**src/rtl/mac_array_feeder.sv**
```systemverilog
// mac_array_feeder: buffers an A matrix (LANES x K) and a B vector (K), then drives a row of
// MAC lanes with systolic skew (lane i lags lane 0 by i cycles), including each lane's flush enable.
// Ports:
//   clk, rst_n        clock, asynchronous active-low reset
//   start             begin a compute pass (IDLE only)
//   wr_en, wr_sel     operand write strobe (IDLE only); 0 = A buffer, 1 = B buffer
//   wr_lane, wr_addr  A row index (ignored for B), element index
//   wr_data           operand value
//   mac_clr, mac_en   per-lane MAC Clr / En
//   mac_a, mac_b      per-lane Ain / Bin, lane i at [i*DATA_WIDTH +: DATA_WIDTH]
//   busy, done        high outside IDLE; one-cycle pulse when all sums are final
module mac_array_feeder #(
    parameter int DATA_WIDTH = 8,
    parameter int LANES      = 8,
    parameter int K          = 8,
    localparam int LW = LANES > 1 ? $clog2(LANES) : 1,
    localparam int KW = K > 1 ? $clog2(K) : 1
) (
    input  logic                        clk,
    input  logic                        rst_n,
    input  logic                        start,
    input  logic                        wr_en,
    input  logic                        wr_sel,
    input  logic [LW-1:0]               wr_lane,
    input  logic [KW-1:0]               wr_addr,
    input  logic [DATA_WIDTH-1:0]       wr_data,
    output logic [LANES-1:0]            mac_clr,
    output logic [LANES-1:0]            mac_en,
    output logic [LANES*DATA_WIDTH-1:0] mac_a,
    output logic [LANES*DATA_WIDTH-1:0] mac_b,
    output logic                        busy,
    output logic                        done
);
    localparam int DW = DATA_WIDTH;
    localparam int CW = $clog2(K + LANES + 1);

    typedef enum logic [1:0] {IDLE, CLEAR, RUN, DONE} state_t;

    state_t                  state, state_nxt;
    logic [CW-1:0]           cnt, cnt_nxt;
    logic                    run_nxt;
    logic [DW-1:0]           a_buf [LANES][K];
    logic [DW-1:0]           b_buf [K];
    logic [LANES-1:0]        clr_nxt, en_nxt;
    logic [LANES*DW-1:0]     a_nxt, b_nxt;

    always_ff @(posedge clk or negedge rst_n) begin
        if (!rst_n) begin
            for (int i = 0; i < LANES; i++)
                for (int j = 0; j < K; j++)
                    a_buf[i][j] <= '0;
            for (int j = 0; j < K; j++)
                b_buf[j] <= '0;
        end else if (state == IDLE && wr_en) begin
            if (wr_sel) begin
                if (int'(wr_addr) < K)
                    b_buf[wr_addr] <= wr_data;
            end else if (int'(wr_lane) < LANES && int'(wr_addr) < K) begin
                a_buf[wr_lane][wr_addr] <= wr_data;
            end
        end
    end

    always_comb begin
        state_nxt = state;
        cnt_nxt   = cnt;
        case (state)
            IDLE:    state_nxt = start ? CLEAR : IDLE;
            CLEAR: begin
                state_nxt = RUN;
                cnt_nxt   = '0;
            end
            RUN: begin
                if (int'(cnt) == K + LANES - 1)
                    state_nxt = DONE;
                else
                    cnt_nxt = cnt + CW'(1);
            end
            default: state_nxt = IDLE;
        endcase
    end

    assign run_nxt = state_nxt == RUN;

    // Outputs are computed for the cycle the FSM is about to enter. Lane 0 sees the B stream
    // and enable window (K operands plus one flush); higher lanes take both from their lower
    // neighbour's registered output, which yields the one-cycle-per-lane skew.
    always_comb begin
        clr_nxt = {LANES{state_nxt == CLEAR}};
        en_nxt  = '0;
        a_nxt   = '0;
        b_nxt   = '0;
        en_nxt[0]     = run_nxt && int'(cnt_nxt) <= K;
        b_nxt[DW-1:0] = (run_nxt && int'(cnt_nxt) < K) ? b_buf[cnt_nxt[KW-1:0]] : '0;
        for (int i = 1; i < LANES; i++) begin
            en_nxt[i]         = mac_en[i-1];
            b_nxt[i*DW +: DW] = mac_b[(i-1)*DW +: DW];
        end
        for (int i = 0; i < LANES; i++)
            if (run_nxt && int'(cnt_nxt) >= i && int'(cnt_nxt) - i < K)
                a_nxt[i*DW +: DW] = a_buf[i][KW'(int'(cnt_nxt) - i)];
    end

    always_ff @(posedge clk or negedge rst_n) begin
        if (!rst_n) begin
            state   <= IDLE;
            cnt     <= '0;
            mac_clr <= '0;
            mac_en  <= '0;
            mac_a   <= '0;
            mac_b   <= '0;
            busy    <= 1'b0;
            done    <= 1'b0;
        end else begin
            state   <= state_nxt;
            cnt     <= cnt_nxt;
            mac_clr <= clr_nxt;
            mac_en  <= en_nxt;
            mac_a   <= a_nxt;
            mac_b   <= b_nxt;
            busy    <= state_nxt != IDLE;
            done    <= state_nxt == DONE;
        end
    end
endmodule
```
**config.mk**
```make
export PLATFORM = asap7
export DESIGN_NAME = mac_array_feeder
export DESIGN_NICKNAME = d
export VERILOG_FILES = /design/src/rtl/mac_array_feeder.sv
export SDC_FILE = /design/constraint.sdc
export NUM_CORES = 1
export LEC_CHECK = 0
export BUFFER_PORTS_ARGS = -buffer_cell BUFx4_ASAP7_75t_R
export CORE_MARGIN = 1
export CORE_UTILIZATION = 30
export CORNER = TC
export CTS_CLUSTER_DIAMETER = 15
export DETAILED_ROUTE_END_ITERATION = 8
export PLACE_DENSITY = 0.48
export SETUP_SLACK_MARGIN = 15.0
export SYNTH_ARGS = -nofsm -noshare
export SYNTH_HDL_FRONTEND = slang
export SYNTH_SLANG_ARGS = --single-unit
```
**constraint.sdc**
```tcl
# times in ps, capacitances in fF
create_clock -name clk -period 500 [get_ports clk]
set_input_delay 50 -clock clk [delete_from_list [all_inputs] [get_ports clk]]
set_output_delay 50 -clock clk [all_outputs]
set_load 0.5 [all_outputs]
```
After elaboration in Yosys (flattened, before gate mapping). Cells that the tools add are included.

Output and inout bits: 146. Logic and storage cells: 205. Bits in registers: 722. Input bits: 19.

Mux-type cells: 47. Bitwise logic cells: 12. Magnitude comparators: 29. Add/sub/neg operators: 8. Reduce and logical (&&, ||, !) cells: 23. Equal/unequal tests: 6.

Operator list (count): bitwise mux 512 bit (1); < comparator 32 x 5 -> 1 bit (second input constant) (7); two-way mux 8 bit (28); binary-select mux 8 bit (select 3 bit) (9); demux 64 bit (select 3 bit) (1); bitwise mux 64 bit (1); two-way mux 64 bit (1); greater-or-equal comparator 3 x 4 -> 1 bit (second input constant) (8); demux 8 bit (select 3 bit) (1); NOT 3 bit (8); subtractor 5 x 3 -> 6 bit (second input constant) (4); greater-or-equal comparator 5 x 3 -> 1 bit (second input constant) (4); logical AND 1 bit (19); greater-or-equal comparator 4 bit (second input constant) (3); NOT 3 -> 4 bit (3); subtractor 5 x 2 -> 6 bit (second input constant) (2); greater-or-equal comparator 5 x 2 -> 1 bit (second input constant) (2); case mux 5 bit (2 select lines) (1); < comparator 4 x 1 -> 1 bit (second input constant) (2); equality test 2 bit (second input constant) (3); case mux 2 bit (3 select lines) (1); subtractor 5 x 1 -> 6 bit (second input constant) (1); adder 5 x 1 -> 5 bit (second input constant) (1); equality test 5 bit (second input constant) (1); other kinds (11) (13).

Depth between registers and ports, before layout. Gate-level depths: netlist of run 1.

Depth after elaboration: 9. Gate-level depth with buffers: 13. Depth with buffers taken out: 8.

Worst setup path before layout of run 1. Ideal clock, no wire load.

Kind: flip-flop to flip-flop. From: reg cnt[1]. To: reg mac_a[10]. Cell stages (with the launch flop): 13. Period minus slack after synthesis: 408.7 ps. Path buffers: 4. Required time: 491.5 ps. Slack: 91.3 ps. Library setup time: 8.5 ps. Data arrival time: 400.2 ps. Cells stage by stage: DFFASRHQNx1 BUFx4f OR4x1 OR4x1 AND3x1 BUFx6f INVx6 OR2x6 BUFx6f XNOR2x2 BUFx3 OR3x1 OA211x2.

Longest elaborated chain between the ends: 9. Elaborated cells on any way between the ends: 17. Classes of those cells: add/sub: 2; order compare: 2; eq/ne: 2; mux: 8; bitwise: 1; reduce/logical: 2.

RTL lines: start: declaration (line 40) `logic [CW-1:0] cnt, cnt_nxt;`; start signal: assignment (line 116) `cnt <= cnt_nxt;`; equality test 5 bit (*) (line 74) `if (int'(cnt) == K + LANES - 1)`; two-way mux 5 bit (*) (line 74); case mux 5 bit (2 select lines) (*) (line 67) `case (state)`; net cnt_nxt[0] (line 40); branches (longest 5 deep; another with < comparator 32 x 5 -> 1 bit); two-way mux 8 bit (*) (line 100) `if (run_nxt && int'(cnt_nxt) >= i && int'(cnt_nxt) - i < K)`; net a_nxt[10] (line 45) `logic [LANES*DW-1:0] a_nxt, b_nxt;`; end signal: assignment (line 119) `mac_a <= a_nxt;`; end: declaration (line 29) `output logic [LANES*DATA_WIDTH-1:0] mac_a,`.

Mark *: on every way through the listed nets, which the timed path passes. The select of a mux whose other input is x is not followed. A chain may end at the register's enable or synchronous reset.

Final worst setup path of run 1.
From: reg cnt[0]. To: reg mac_a[18].

Longest elaborated chain between the ends: 9. Elaborated cells on any way between the ends: 17. Classes of those cells: add/sub: 2; order compare: 2; eq/ne: 2; mux: 8; bitwise: 1; reduce/logical: 2.

RTL lines (line): branches (longest 8 deep; another with < comparator 32 x 5 -> 1 bit); two-way mux 8 bit (*) (100); net a_nxt[18] (45).

Marked as above.

==> metrics, run 1 <==
first-pass GRT wire length=about 18000 um; slowest stage delay, CP=83 ps; unrepaired setup endpoints after global routing=false; Setup crit end kind=flip-flop; status=complete, no violations; Slew Viols, Final=0; setup violators final=0; # IOs=~170; Peak supply drop=5.27 mV; post-DP HPWL=~7600 um; FF+latch area=approximately 270 um^2; Most used DFF post-synth=DFFASRHQNx1; Setup WS post-layout=31.6 ps; # fillers=around 7400; arrival time at the worst endpoint=approximately 560 ps; DR pass1 iterations=4; register share of total power=35.8%; Switch Pwr=~2300 uW; DR vias=between 30000 and 40000; Multi-input gate area=roughly 180 um^2; Worst-Margin Slew=285 ps; Skew-Pair Late Insertion Delay=about 110 ps; die height=~42 um; count of different cell masters after synthesis=38; grt total ovfl=0; H-tree depth=2; Vias/cell=7.61; Clock Sinks=around 720; share of cells above drive strength 1=19.5%; slowest CP cell=DFFASRHQNx1; CTS tree=built; Fin. Hold Viols=0; GRT Overall Usage=roughly 8.0%; crit-path cells=OR4x1 > OR4x1 > AND2x2 > AND2x2 > INVx2 > XNOR2x2 > OR3x1 > OA211x2; DRT iter0 DRCs=714; Comb power frac=between 40% and 50%; Pwr Total=approximately 6600 uW; setup bufs post-CTS=0; DRC viols=0; sequential fraction of the synthesis area=56.3%; CP startpoint kind=flip-flop; Num CTS Buffers=between 40 and 50; full die area=roughly 1800 um^2; largest net degree at the start of global routing=around 120; pwr/cell area=about 12000 nW/um^2; Clock Tree Root=BUFx8; post-route antenna net violation count=0; Synth Register Bits=722; Syn Inst Count=about 3000; Port-buffer cells=164; Setup CP Type=reg -> reg; synth warn=1; fin nets=roughly 3700; clk slew on worst S/H paths=between 15 and 20 ps; Data required, critical path=between 500 and 600 ps; die width=between 40 and 50 um; Clock Power Share=20.9%; Synth Cell Area=486 um^2; gpl congestion=0.544; fin crit period=approximately 470 ps; Max FO, Critical Path=21; Hold WC Path Type=in -> reg; most frequent cells in the layout=DFFASRHQNx1 (722), TIEHIx1 (722), NOR2x1 (521); area growth from synthesis to layout=12.9%; synthesized area per cell=about 0.16 um^2; CTS Buffer Depth=3; fin crit share=between 90 and 100%; Max-Cap Viols=0; Fin Clk Skew=12.7 ps; Starting Density=between 30% and 40%; CORE AREA=between 1500 and 2000 um^2; relative slew slack=between 10% and 20%; Routed WL=~12000 um; internal power=about 4200 uW; Design Area, Final=~550 um^2; leakage=approximately 0.39 uW; Sw Ratio=35.3%; Place WS=between 30 and 40 ps; vias in the first global route=roughly 27000; post-synthesis async set-or-reset flop share=100%; Max Fclk=between 2000 and 2500 MHz; n_diodes=0; Core Rows=148; WL/cell=a little under 3 um; DP Area=roughly 530 um^2; setup tns final=0 ps
-- stage by stage --
step | std cells | util [%] | hold slack (ps)
after floorplan | 3726 | - | 28.8
after detailed placement | 4027 | 32.9 | 49.1
after CTS | 4113 | 34.1 | 1.03
after global routing | 4116 | 34.2 | 1.22
after global placement | 4027 | 32.9 | 48.7
final | 4116 | 34.2 | 9.64
-- layer usage --
metal	global-route usage [%]	up-vias	routed length (um)
M7	0	-	0
M1	-	10800	-
M2	20.9	18900	5340
M3	15.8	1480	5880
M6	0	0	0
M4	1.59	190	830
M5	1.11	0	215
-- cell families (layout without fill, tap and decap cells) --
logic type / Yosys count / in the layout / share of synthesized area [%]
AND/OR/NAND/NOR: 797 / 797 / 14.5
other: 1 / 722 / 0.00900
AO/OA/AOI/OAI: 1005 / 1005 / 22.3
buffers and inverters: 471 / 490 / 6.50
XOR/XNOR: 9 / 9 / 0.297
flip-flops: 722 / 722 / 56.3
-- area by class of cell --
| class | count | area share [%] |
|---|---|---|
| sequential | 722 | 49.9 |
| multi-input combinational | 1811 | 32.9 |
| tie | 722 | 5.76 |
| timing repair buffer | 243 | 4.76 |
| clock buffer | 65 | 3.05 |
| tap | 371 | 1.97 |
| inverter | 165 | 1.33 |
| clock inverter | 17 | 0.353 |
-- registers in the layout, indices dropped and copies added, names as in the netlist --
register and flops:
a_buf 512, b_buf 64, busy 1, cnt 5
done 1, mac_a 64, mac_b 64, mac_clr 1
mac_en 8, state 2
-- power groups by stage --
stage,Combinational (uW),Clock [uW],Sequential (uW)
final,2840,1370,2350
after floorplan,2440,0,2330
after global routing,2980,1440,2370
after detailed placement,2850,0,2390
after global placement,2840,0,2400
after CTS,2860,1390,2350
-- cells in the mapped netlist, types with 9 or more instances --
cell | count | area (um^2)
OA211x2 | 60 | 7.00
AO21x1 | 511 | 44.7
OA22x2 | 40 | 5.83
OAI21x1 | 57 | 6.65
OR3x1 | 63 | 5.51
BUFx2 | 280 | 20.4
NAND2x1 | 104 | 9.10
INVx1 | 162 | 7.09
BUFx3 | 9 | 0.787
AND2x2 | 42 | 3.67
OA21x2 | 160 | 16.3
NOR2x1 | 521 | 45.6
OAI22x1 | 88 | 12.8
AOI211x1 | 13 | 2.27
OA222x2 | 64 | 11.2
OR2x2 | 23 | 2.01
AND3x1 | 25 | 2.19
DFFASRHQNx1 | 722 | 274
-- repair_timing --
item / CTS / global route
hold buffers: 4 / 0
endpoints found under the hold margin: 102 / 0
gates resized for setup: 0 / 1
endpoints found under the setup margin: 0 / 19
-- worst paths after layout --
| check | from | to | slack, ps | cells after the start |
|---|---|---|---|---|
| setup reg to reg | cnt[0]$_DFF_PN0_ | mac_a[18]$_DFF_PN0_ | 32 | 8 |
| max in group asynchronous | rst_n | a_buf[437]$_DFFE_PN0P_ | 281 | 6 |
| min in group asynchronous | rst_n | a_buf[34]$_DFFE_PN0P_ | 12 | 4 |
| hold reg to reg | mac_b[5]$_DFF_PN0_ | mac_b[13]$_DFF_PN0_ | 40 | 1 |
| hold / removal | wr_data[2] | a_buf[338]$_DFFE_PN0P_ | 10 | 2 |
| setup / recovery | cnt[0]$_DFF_PN0_ | mac_a[18]$_DFF_PN0_ | 32 | 8 |
-- critical path, delay by kind of cell, from the launching register on --
family          cells  cell delay [ps]
simple gates        5              201
compound gates      1               35
xor+xnor            1               81
buf+inv             1               40
flops               1               83
No activity file was read; power rests on OpenSTA's default activity.
==> run 2: changes to the inputs <==
==> constraint.sdc (replaced) <==
# times in ps, capacitances in fF
create_clock -name clk -period 500 [get_ports clk]
set_input_delay 75 -clock clk [delete_from_list [all_inputs] [get_ports clk]]
set_output_delay 75 -clock clk [all_outputs]
set_load 0.5 [all_outputs]
==> run 2 against run 1 <==
Net effect: the run now ends with max-slew violations unresolved; final cell count shrank 0.27%; non-clock buffer count shrank 9; via count shrank 0.16%; setup slack lost 4.6 ps; combinational power is essentially flat; first-iteration DRC count shrank 13%; design area shrank 0.27%; die area is the same; critical endpoint is now mac_a[11]$_DFF_PN0_; highest routed layer unchanged.
==> metrics, run 2 (synthesis results as in run 1) <==
share of cells above drive strength 1=19.2%; Num CTS Buffers=44; fin crit share=around 95%; Hold WC Path Type=in -> reg; Buf/Inv on CP=1; setup bufs post-CTS=0; Setup CP Type=reg -> reg; DRT iter0 DRCs=roughly 620; DRC viols=0; Port-buffer cells=~160; slowest CP cell=DFFASRHQNx1; leakage=roughly 0.39 uW; pwr/cell area=between 10000 and 15000 nW/um^2; first-pass GRT wire length=17800 um; CP startpoint kind=flip-flop; crit-path most repeated cell=OR4x1; failing checks=max-slew violations; H-tree depth=2; Vias/cell=7.61; Max FO, Critical Path=24; vias in the first global route=26800; setup violators final=0; fin crit period=~470 ps; grt total ovfl=0; Skew-Pair Late Insertion Delay=between 100 and 150 ps; # IOs=between 150 and 200; post-route antenna net violation count=0; most frequent cells in the layout=DFFASRHQNx1 (722), TIEHIx1 (722), NOR2x1 (521); Data required, critical path=just under 600 ps; Slew Viols, Final=48; Clock Sinks=about 720; Setup crit end kind=flip-flop; Final Util=34.1%; die height=roughly 42 um; gpl congestion=between 0.5 and 0.6; relative slew slack=-10.7%; full die area=approximately 1800 um^2; largest net degree at the start of global routing=132; DR pass1 iterations=4; Core Rows=between 100 and 150; Max-Cap Viols=0; Routed WL=about 12000 um; cell family with the largest share of critical-path delay=simple AND/OR/NAND/NOR gates; Most flops, register=a_buf; n_diodes=0; unrepaired setup endpoints after global routing=false; CTS tree=built; Fin Clk Skew=between 10 and 15 ps; Fin. Hold Viols=0; GRT Overall Usage=under 10%; Clock Tree Root=BUFx8; register share of total power=a little over a third; die width=roughly 42 um; Switch Pwr=about 2300 uW; WL/cell=about 3.0 um; crit-path cells=OR4x1 > OR4x1 > AND3x1 > INVx6 > OR2x6 > XNOR2x2 > OR3x1 > OA211x2; CORE AREA=between 1500 and 2000 um^2; fin nets=~3700; Starting Density=a little under a third; DR vias=about 31000; Max Fclk=approximately 2100 MHz; arrival time at the worst endpoint=563 ps; CTS Buffer Depth=3; max reg flops=a little over 500; clk slew on worst S/H paths=18 ps; Worst-Margin Slew=between 300 and 400 ps; Peak supply drop=~5.4 mV; slowest stage delay, CP=about 86 ps; Sw Ratio=about a third; internal power=about 4200 uW; area growth from synthesis to layout=12.6%; post-DP HPWL=~7400 um; setup tns final=0 ps; Clock Power Share=about 21%; status=finished, violations left; Comb power frac=around 44%
[run 2: worst register-to-register path: stages, from the launching register on]
cell and delay [ps]:
DFFASRHQNx1 86, OR4x1 55, OR4x1 54, AND3x1 49, INVx6 23, OR2x6 41
XNOR2x2 74, OR3x1 44, OA211x2 35
[run 2: timing repair]
item,in CTS,in global routing
pin swaps,1,1
hold endpoints to repair,34,0
endpoints found under the setup margin,16,2
resized for setup,1,0
hold buffers,2,0
gates cloned,1,0
[run 2: final cells by class]
class / count / area (um^2)
tie cells: 722 / 31.6
well taps: 371 / 10.8
repair buffers: 234 / 24.9
fillers: 7456 / 1060
flip-flops and latches: 722 / 274
inverters: 165 / 7.32
clock inverters: 13 / 1.22
multi-input cells: 1812 / 181
clock buffers: 66 / 17.0
[run 2: path summary, 6_finish.rpt]
check                                         start                endpoint  slack (ps)  cells past startpoint
worst max-delay path               cnt[0]$_DFF_PN0_     mac_a[11]$_DFF_PN0_          27                      8
worst min-delay path                          start    mac_clr[0]$_DFF_PN0_          15                      2
worst max register to register     cnt[0]$_DFF_PN0_     mac_a[11]$_DFF_PN0_          27                      8
worst min register to register  mac_b[13]$_DFF_PN0_     mac_b[21]$_DFF_PN0_          41                      1
max in group asynchronous                     rst_n  a_buf[469]$_DFFE_PN0P_         342                      3
min in group asynchronous                     rst_n   a_buf[47]$_DFFE_PN0P_          22                      3
[run 2: routing by layer]
layer	routed length, um	share of wire [%]	vias to the layer above	global-route usage (%)
M1	-	-	10800	-
M2	5360	44	18900	21.0
M3	5890	48	1425	15.7
M4	780	6.4	186	1.39
M5	182	1.5	0	1.05
M6	0	0	0	0
M7	0	0	-	0
[run 2: power by group through the flow]
stage | sequential, uW | clock [uW] | combinational, uW
finish | 2340 | 1350 | 2850
global route | 2370 | 1430 | 2990
CTS | 2350 | 1380 | 2860
detailed placement | 2380 | 0 | 2850
global placement | 2390 | 0 | 2840
floorplan | 2330 | 0 | 2440
[run 2: through the flow]
stage / setup WS, ps / cell area [um^2] / hold slack (ps) / cells / power [uW]
global route: 16.5 / 547 / 4.09 / 4105 / 6790
CTS: 30.1 / 546 / 3.75 / 4103 / 6590
finish: 27.0 / 547 / 14.5 / 4105 / 6540
global placement: 18.3 / 528 / 48.7 / 4021 / 5230
floorplan: 91.3 / 517 / 48.6 / 3726 / 4770
detailed placement: 17.4 / 528 / 49.1 / 4021 / 5230
==> run 3: changes to the inputs <==
--- a/config.mk
+++ b/config.mk
@@ -6,6 +6,7 @@
 export NUM_CORES = 1
 export LEC_CHECK = 0
 export BUFFER_PORTS_ARGS = -buffer_cell BUFx4_ASAP7_75t_R
+export CORE_ASPECT_RATIO = 2
 export CORE_MARGIN = 1
 export CORE_UTILIZATION = 30
 export CORNER = TC
==> run 3 against run 2 <==
Net effect: the run still ends with max-slew violations unresolved; first-iteration DRC count up 0.16%; clock skew down 1.5 ps; global-route usage up 0.13 points; register-to-register slack better by 12 ps; core utilization up 0.34 points; sequential share of layout area down 0.64 points; design area up 1.3%; largest cell class unchanged; highest routed layer unchanged.
==> metrics, run 3 (synthesis results as in run 1) <==
relative slew slack=-2.39%; GRT Overall Usage=roughly 8.1%; Hold WC Path Type=in -> reg; gpl congestion=roughly 0.57; CTS Buffer Depth=3; setup bufs post-CTS=0; area growth from synthesis to layout=14.1%; Peak supply drop=between 6 and 7 mV; WL/cell=between 2 and 3 um; Pwr Total=6730 uW; Setup WS post-layout=roughly 39 ps; setup violators final=0; Most flops, register=a_buf; DR pass1 iterations=4; status=finished, violations left; unrepaired setup endpoints after global routing=false; clk slew on worst S/H paths=around 17 ps; share of cells above drive strength 1=19.1%; post-route antenna net violation count=0; Setup CP Type=reg -> reg; DRC viols=0; Skew-Pair Late Insertion Delay=88 ps; Slew Viols, Final=32; leakage=0.392 uW; n_diodes=0; max reg flops=approximately 510; Num CTS Buffers=38; Vias/cell=7.24; Place WS=49.4 ps; DR vias=roughly 31000; Data required, critical path=between 500 and 600 ps; fin crit period=approximately 460 ps; failing checks=max-slew violations; Routed WL=around 12000 um; DRT iter0 DRCs=about 620; CP startpoint kind=flip-flop; Fin Clk Skew=about 8.8 ps; Design Area, Final=roughly 550 um^2; CORE AREA=1610 um^2; vias in the first global route=roughly 27000; arrival time at the worst endpoint=527 ps; CTS tree=built; DP Area=between 500 and 600 um^2; Max-Cap Viols=0; full die area=1790 um^2; die height=slightly below 60 um; Setup crit end kind=flip-flop; fin nets=around 3700; Fin. Hold Viols=0; fin crit share=around 90%; Worst-Margin Slew=around 330 ps; die width=between 30 and 40 um; grt total ovfl=0; setup tns final=0 ps; M2 Routed Length=roughly 4500 um; M3 routed WL=about 7000 um; most frequent cells in the layout=DFFASRHQNx1 (722), TIEHIx1 (722), NOR2x1 (521); pwr/cell area=12100 nW/um^2; Clock Sinks=722; Max Fclk=~2200 MHz; # fillers=approximately 7500; # IOs=between 150 and 200; H-tree depth=2; Port-buffer cells=about 160; largest net degree at the start of global routing=around 110; Starting Density=between 30% and 40%; Max FO, Critical Path=31; post-DP HPWL=roughly 8000 um; Core Rows=between 200 and 250; first-pass GRT wire length=17900 um; Final Util=about 34%; WL M4=590 um; Clock Tree Root=BUFx16f
run 3: worst max-delay path, cell delays in order (launching register included):
cell         delay (ps)
DFFASRHQNx1          93
INVx2                40
OR3x1                39
AND3x1               47
INVx6                13
OR2x6                44
BUFx6f               39
OA222x2              53
NAND3x1              17
OA211x2              29
run 3: stage by stage:
step           hold WS [ps]  std cells
2_1_floorplan          48.6       3726
4_1_cts                8.89       4256
3_5_place_dp           49.0       4184
3_3_place_gp           48.7       4184
6_report               25.7       4256
5_1_grt                16.1       4256
run 3: worst paths after layout:
kind                       cells after the start  slack [ps]                start                     end
max                                            9          39   state[0]$_DFF_PN0_     mac_a[21]$_DFF_PN0_
min                                            2          26                start    mac_clr[0]$_DFF_PN0_
max reg2reg                                    9          39   state[0]$_DFF_PN0_     mac_a[21]$_DFF_PN0_
min reg2reg                                    1          42  mac_b[25]$_DFF_PN0_     mac_b[33]$_DFF_PN0_
max in group asynchronous                      4         307                rst_n  a_buf[109]$_DFFE_PN0P_
min in group asynchronous                      3          28                rst_n  a_buf[486]$_DFFE_PN0P_
run 3: cell type report:
cell class / count / area, um^2 / share of cell area [%]
Clock inverter: 12 / 1.34 / 0.242
Sequential cell: 722 / 274 / 49.4
Tap cell: 526 / 15.3 / 2.77
Clock buffer: 57 / 19.3 / 3.49
Tie cell: 722 / 31.6 / 5.70
Inverter: 165 / 7.32 / 1.32
Multi-Input combinational cell: 1811 / 180 / 32.6
Timing Repair Buffer: 241 / 25.3 / 4.56
run 3: routing by layer:
metal / up-vias / GRT usage [%] / share of wire, %
M3: 1224 / 19.4 / 57
M5: 0 / 1.30 / 1.8
M1: 10800 / - / -
M6: 0 / 0 / 0
M7: - / 0 / 0
M4: 183 / 0.915 / 4.8
M2: 18600 / 17.4 / 36
run 3: report_power, final:
group	internal [uW]	switching [uW]
logic	1450	1450
registers	2090	254
clock network	870	619
run 3: repair_timing:
| item | in CTS | in global routing |
|---|---|---|
| gates resized for setup | 0 | 0 |
| hold buffers | 3 | 0 |
| endpoints found under the hold margin | 37 | 0 |
